<file path="src/rtl/synaptic_weight_accumulator.sv">
// Per-neuron excitatory/inhibitory weight accumulator for one timestep,
// drained entry by entry to the neuron update stage over valid/ready.
module synaptic_weight_accumulator #(
  parameter int INTEGER_WIDTH     = 32,
  parameter int DATA_WIDTH_FRAC   = 32,
  parameter int DATA_WIDTH        = INTEGER_WIDTH + DATA_WIDTH_FRAC,
  parameter int NEURON_COUNT      = 4,
  parameter int NEURON_ADDR_WIDTH = 2
) (
  input  logic                         Clock,
  input  logic                         Reset,
  input  logic                         SynValid,
  output logic                         SynReady,
  input  logic [NEURON_ADDR_WIDTH-1:0] SynNeuronAddr,
  input  logic                         SynInhibitory,
  input  logic [DATA_WIDTH-1:0]        SynWeight,
  input  logic                         StepStart,
  output logic                         SumValid,
  input  logic                         SumReady,
  output logic [NEURON_ADDR_WIDTH-1:0] SumNeuronAddr,
  output logic [DATA_WIDTH-1:0]        ExWeightSum,
  output logic [DATA_WIDTH-1:0]        InWeightSum,
  output logic                         StepDone
);

  typedef enum logic [1:0] {
    ACCUM,
    DRAIN,
    DONE
  } state_t;

  localparam logic [NEURON_ADDR_WIDTH:0] ADDR_LIMIT =
    (NEURON_ADDR_WIDTH+1)'(NEURON_COUNT);
  localparam logic [NEURON_ADDR_WIDTH-1:0] LAST_IDX =
    NEURON_ADDR_WIDTH'(NEURON_COUNT - 1);

  state_t state;
  state_t state_nx;

  logic [NEURON_ADDR_WIDTH-1:0] idx;
  logic [DATA_WIDTH-1:0]        ex_bank [NEURON_COUNT];
  logic [DATA_WIDTH-1:0]        in_bank [NEURON_COUNT];

  logic                  syn_fire;
  logic                  sum_fire;
  logic                  addr_ok;
  logic [DATA_WIDTH-1:0] cur;
  logic [DATA_WIDTH-1:0] upd;

  // One guard bit detects overflow; clamp to the signed extremes.
  function automatic logic [DATA_WIDTH-1:0] sat_add(
    input logic [DATA_WIDTH-1:0] a,
    input logic [DATA_WIDTH-1:0] b
  );
    logic [DATA_WIDTH:0] s;
    s = {a[DATA_WIDTH-1], a} + {b[DATA_WIDTH-1], b};
    if (s[DATA_WIDTH] != s[DATA_WIDTH-1]) begin
      if (s[DATA_WIDTH])
        return {1'b1, {(DATA_WIDTH-1){1'b0}}};
      else
        return {1'b0, {(DATA_WIDTH-1){1'b1}}};
    end
    return s[DATA_WIDTH-1:0];
  endfunction

  assign SynReady = (state == ACCUM);
  assign SumValid = (state == DRAIN);
  assign StepDone = (state == DONE);
  assign syn_fire = SynValid & SynReady;
  assign sum_fire = SumValid & SumReady;
  assign addr_ok  = {1'b0, SynNeuronAddr} < ADDR_LIMIT;

  always_comb begin
    cur = '0;
    if (addr_ok) begin
      if (SynInhibitory)
        cur = in_bank[SynNeuronAddr];
      else
        cur = ex_bank[SynNeuronAddr];
    end
    upd = sat_add(cur, SynWeight);
  end

  always_ff @(posedge Clock or posedge Reset) begin
    if (Reset)
      state <= ACCUM;
    else
      state <= state_nx;
  end

  always_comb begin
    state_nx = state;
    unique case (state)
      ACCUM: begin
        if (StepStart)
          state_nx = DRAIN;
      end
      DRAIN: begin
        if (sum_fire && idx == LAST_IDX)
          state_nx = DONE;
      end
      DONE: begin
        state_nx = ACCUM;
      end
      default: begin
        state_nx = ACCUM;
      end
    endcase
  end

  always_ff @(posedge Clock or posedge Reset) begin
    if (Reset)
      idx <= '0;
    else if (sum_fire) begin
      if (idx == LAST_IDX)
        idx <= '0;
      else
        idx <= idx + 1'b1;
    end
  end

  // Accumulate and drain-clear live in disjoint states.
  always_ff @(posedge Clock or posedge Reset) begin
    if (Reset) begin
      for (int i = 0; i < NEURON_COUNT; i++) begin
        ex_bank[i] <= '0;
        in_bank[i] <= '0;
      end
    end else if (syn_fire && addr_ok) begin
      if (SynInhibitory)
        in_bank[SynNeuronAddr] <= upd;
      else
        ex_bank[SynNeuronAddr] <= upd;
    end else if (sum_fire) begin
      ex_bank[idx] <= '0;
      in_bank[idx] <= '0;
    end
  end

  always_comb begin
    SumNeuronAddr = '0;
    ExWeightSum   = '0;
    InWeightSum   = '0;
    if (state == DRAIN) begin
      SumNeuronAddr = idx;
      ExWeightSum   = ex_bank[idx];
      InWeightSum   = in_bank[idx];
    end
  end

endmodule

</file>
<file path="config.mk">
export PLATFORM = ihp-sg13g2
export DESIGN_NAME = synaptic_weight_accumulator
export DESIGN_NICKNAME = d
export VERILOG_FILES = /design/src/rtl/synaptic_weight_accumulator.sv
export SDC_FILE = /design/constraint.sdc
export NUM_CORES = 2
export LEC_CHECK = 0
export BUFFER_PORTS_ARGS = -buffer_cell sg13g2_buf_2
export CORE_AREA = 30 30 380 383
export CTS_BUF_LIST = sg13g2_buf_16
export DETAILED_ROUTE_END_ITERATION = 6
export DIE_AREA = 0 0 410 413
export PLACE_DENSITY = 0.72
export SLEW_MARGIN = 20
export SYNTH_ARGS = -nofsm -noshare
export SYNTH_HDL_FRONTEND = slang
export SYNTH_SLANG_ARGS = --single-unit
</file>
<file path="constraint.sdc">
create_clock -name Clock -period 31 [get_ports Clock]
set_clock_uncertainty 0.15 [all_clocks]
set_input_delay 6.2 -clock Clock [delete_from_list [all_inputs] [get_ports Clock]]
set_output_delay 6.2 -clock Clock [all_outputs]
set_load 0.05 [all_outputs]
</file>
==> reports/qor.yml <==
run_status:
  status: "finished with violations"
  violations: "fanout limit"
floorplanning:
  start_util: 0.493
  tapCellCount: 0
  rows: 93
  dieWidth_um: 410
  coreArea_mm2: 0.123
  fp.dieH_um: 413
  fp.dieArea_mm2: 0.169
  io_pins: 205
power:
  leakage_nw: 4100
  power.density_mw_per_mm2: 55.2
  vdd_drop_max_v: 0.00117
grt:
  grt_max_degree: 17
  grt_overflow: 0
  grt_pass1_wl_mm: 224
  antenna_found_initial: 0
  grt_pass1_vias: 27037
  gr-usage-all-layers: 0.116
worst_setup_path:
  crit_fanout: 8
  rr_startpoint: "ex_bank[193]"
  path_cells: "buf_2, buf_1, buf_1, buf_1, buf_1, buf_1, buf_1, mux4_1, mux2_1, nand2_1, nand2_1, or2_1, or3_1, nor2_1, a21oi_2, o21ai_1, buf_1, buf_1, buf_1, buf_1, buf_1, a21oi_2, o21ai_1"
  worstSetupPathType: "input pin to register"
  cpMostUsedCell: "buf_1"
  arrival_ns: 11.50
  end_kind: "register"
  required_ns: 31.05
  start_kind: "input pin"
  r2r_slack_ns: 26.57
  crit_family: "buffers and inverters"
  r2r_end: "ex_bank[12]"
  max_stage_delay_ns: 0.36
  worst-path-buf-inv: 12
  r2r_cells: 19
  cpMaxStageDelayCell: "buf_1"
cells_and_area:
  design_area_mm2: 0.0641
  nets: 3639
  multi_input_area_mm2: 0.0295
  syn2layout_area_growth_pct: 5.85
  drive_above_1_share: 0.102
  antenna-diode-count: 0
  seq_area_mm2: 0.0253
  fin_util: 0.522
  fill_cells: 6586
worst_hold_path:
  min_path_cells: 1
  hold_end: "state[0]"
  min_from: "state[1]"
  hold_path.class: "register to register"
synthesis:
  yosysTopAreaCellShare: 0.417
  synth_compound_area_frac: 0.141
  synth_xor_area_frac: 0.0273
  synth-seq-cells: 516
  yosysMostFrequentCell: "dfrbpq_1"
  yosysWarnings: 1
  yosys.area_share.simple: 0.136
  synth_commonest_cells: "dfrbpq_1, nand2_1, o21ai_1"
  synth_seq_area_share: 0.417
  yosys.cell_types.count: 42
  yosysTopAreaCell: "dfrbpq_1"
  synth.cell_area_mm2: 0.0606
  syn_area_per_cell_um2: 18.2
  synth_nets: 3402
  synth_area_leaders: "dfrbpq_1, mux4_1, o21ai_1, nand2_1, mux2_1"
  synth_comb_area_leader: "multiplexers"
  ys.flop_type: "dfrbpq_1"
  syn_inst: 3330
  synth.area.mux_share: 0.182
clocking:
  cts.clk_slew.worst_paths_ns: 0.02
  cts_max_path_buffers: 3
  hold_buffers: 0
  cts_setup_buffers: 0
  cts_htree_levels: 4
  post_cts_resized: 0
  insertion_delay_ns: 0.34
  cts_buffers: 82
  cts_tree: "done"
  cts_root_buffer: "buf_16"
  cts_sinks: 516
sta:
  fin_crit_sh: 0.369
  holdWs_ns: 0.125
  drv_fanout: 1
  setup_ws_ns: 19.55
  setup_violations: 0
  rsz0062_at_grt: "false"
  finalHoldViolations: 0
  slew_headroom: 0.699
  tightest_slew_ns: 0.755
  drv_slew: 0
  fmax_mhz: 87.3
  tns_ns: 0
  min_period_ns: 11.45
drt:
  highest_layer: "Metal5"
  routed_wirelength_mm: 155
  ant_nets: 0
  first_pass_iters: 7
  wl_metal4_mm: 9.94
  wire_per_inst_um: 43.3
  viasPerCell: 7.79
  first_iter_violations: 2177
  vias: 27883
  wl_metal3_mm: 71.5
  drcViolationCount: 0
  wl_metal2_mm: 73.2
place:
  hpwlAfterDp_mm: 119
  placed_cell_area_mm2: 0.0597
  io_buffer_count: 204
  pre_cts_ws_ns: 19.38
  gp_congestion: 0.514
run:
  cap_violations: 0
metal layers:
metal,global-route usage,vias to the layer above
Metal1,-,12864
Metal3,0.192,1384
Metal4,0.00384,27
Metal5,0.000343,-
Metal2,0.275,13608
stage by stage:
stage | instances | power, mW
2_1_floorplan | 3330 | 2.62
3_3_place_gp | 3483 | 2.82
3_5_place_dp | 3483 | 2.84
4_1_cts | 3581 | 3.51
5_1_grt | 3581 | 3.67
6_report | 3581 | 3.54
logic make-up (layout without fill, tap and decap cells):
kind of cell	count (synthesis)	after routing
and+or+nand+nor	998	998
muxes	352	352
AOI/OAI and AO/OA	854	854
xor gates and xnor gates	114	114
buffers and inverters	496	747
DFF	516	516
sequential cells by signal, indices dropped and copies added (netlist names):
signal / flops
ex_bank: 256
idx: 2
state: 2
in_bank: 256
cell usage in the layout, fill, tap and decap left out, types with 81 or more instances in the layout:
cell type / netlist / final
a21oi_1: 144 / 144
a22oi_1: 104 / 104
and2_1: 179 / 179
buf_1: 232 / 381
buf_16: 18 / 97
buf_2: 48 / 204
dfrbpq_1: 516 / 516
mux2_1: 118 / 118
mux4_1: 233 / 233
nand2_1: 495 / 495
nor2_1: 115 / 115
o21ai_1: 475 / 475
xnor2_1: 81 / 81
layout make-up:
cell class / count / area share
Multi-Input combinational cell: 2318 / 0.460
Clock inverter: 1 / 0.000170
Sequential cell: 516 / 0.394
Inverter: 64 / 0.00554
Clock buffer: 97 / 0.0686
Timing Repair Buffer: 585 / 0.0720
power breakdown:
group          switching [mW]  internal [mW]
clock network           0.219          0.454
logic                   0.805          0.573
registers               0.158           1.33
worst max path at each step:
stage,from,to,depth (start not counted)
floorplan,Reset,ex_bank[0],1
global placement,SynNeuronAddr[0],ex_bank[74],22
CTS,SynNeuronAddr[0],ex_bank[138],23
finish,SynNeuronAddr[0],ex_bank[12],23
global route,SynNeuronAddr[1],ex_bank[138],25
detailed placement,SynNeuronAddr[0],ex_bank[12],23
Power figures use the tool's default switching activity.
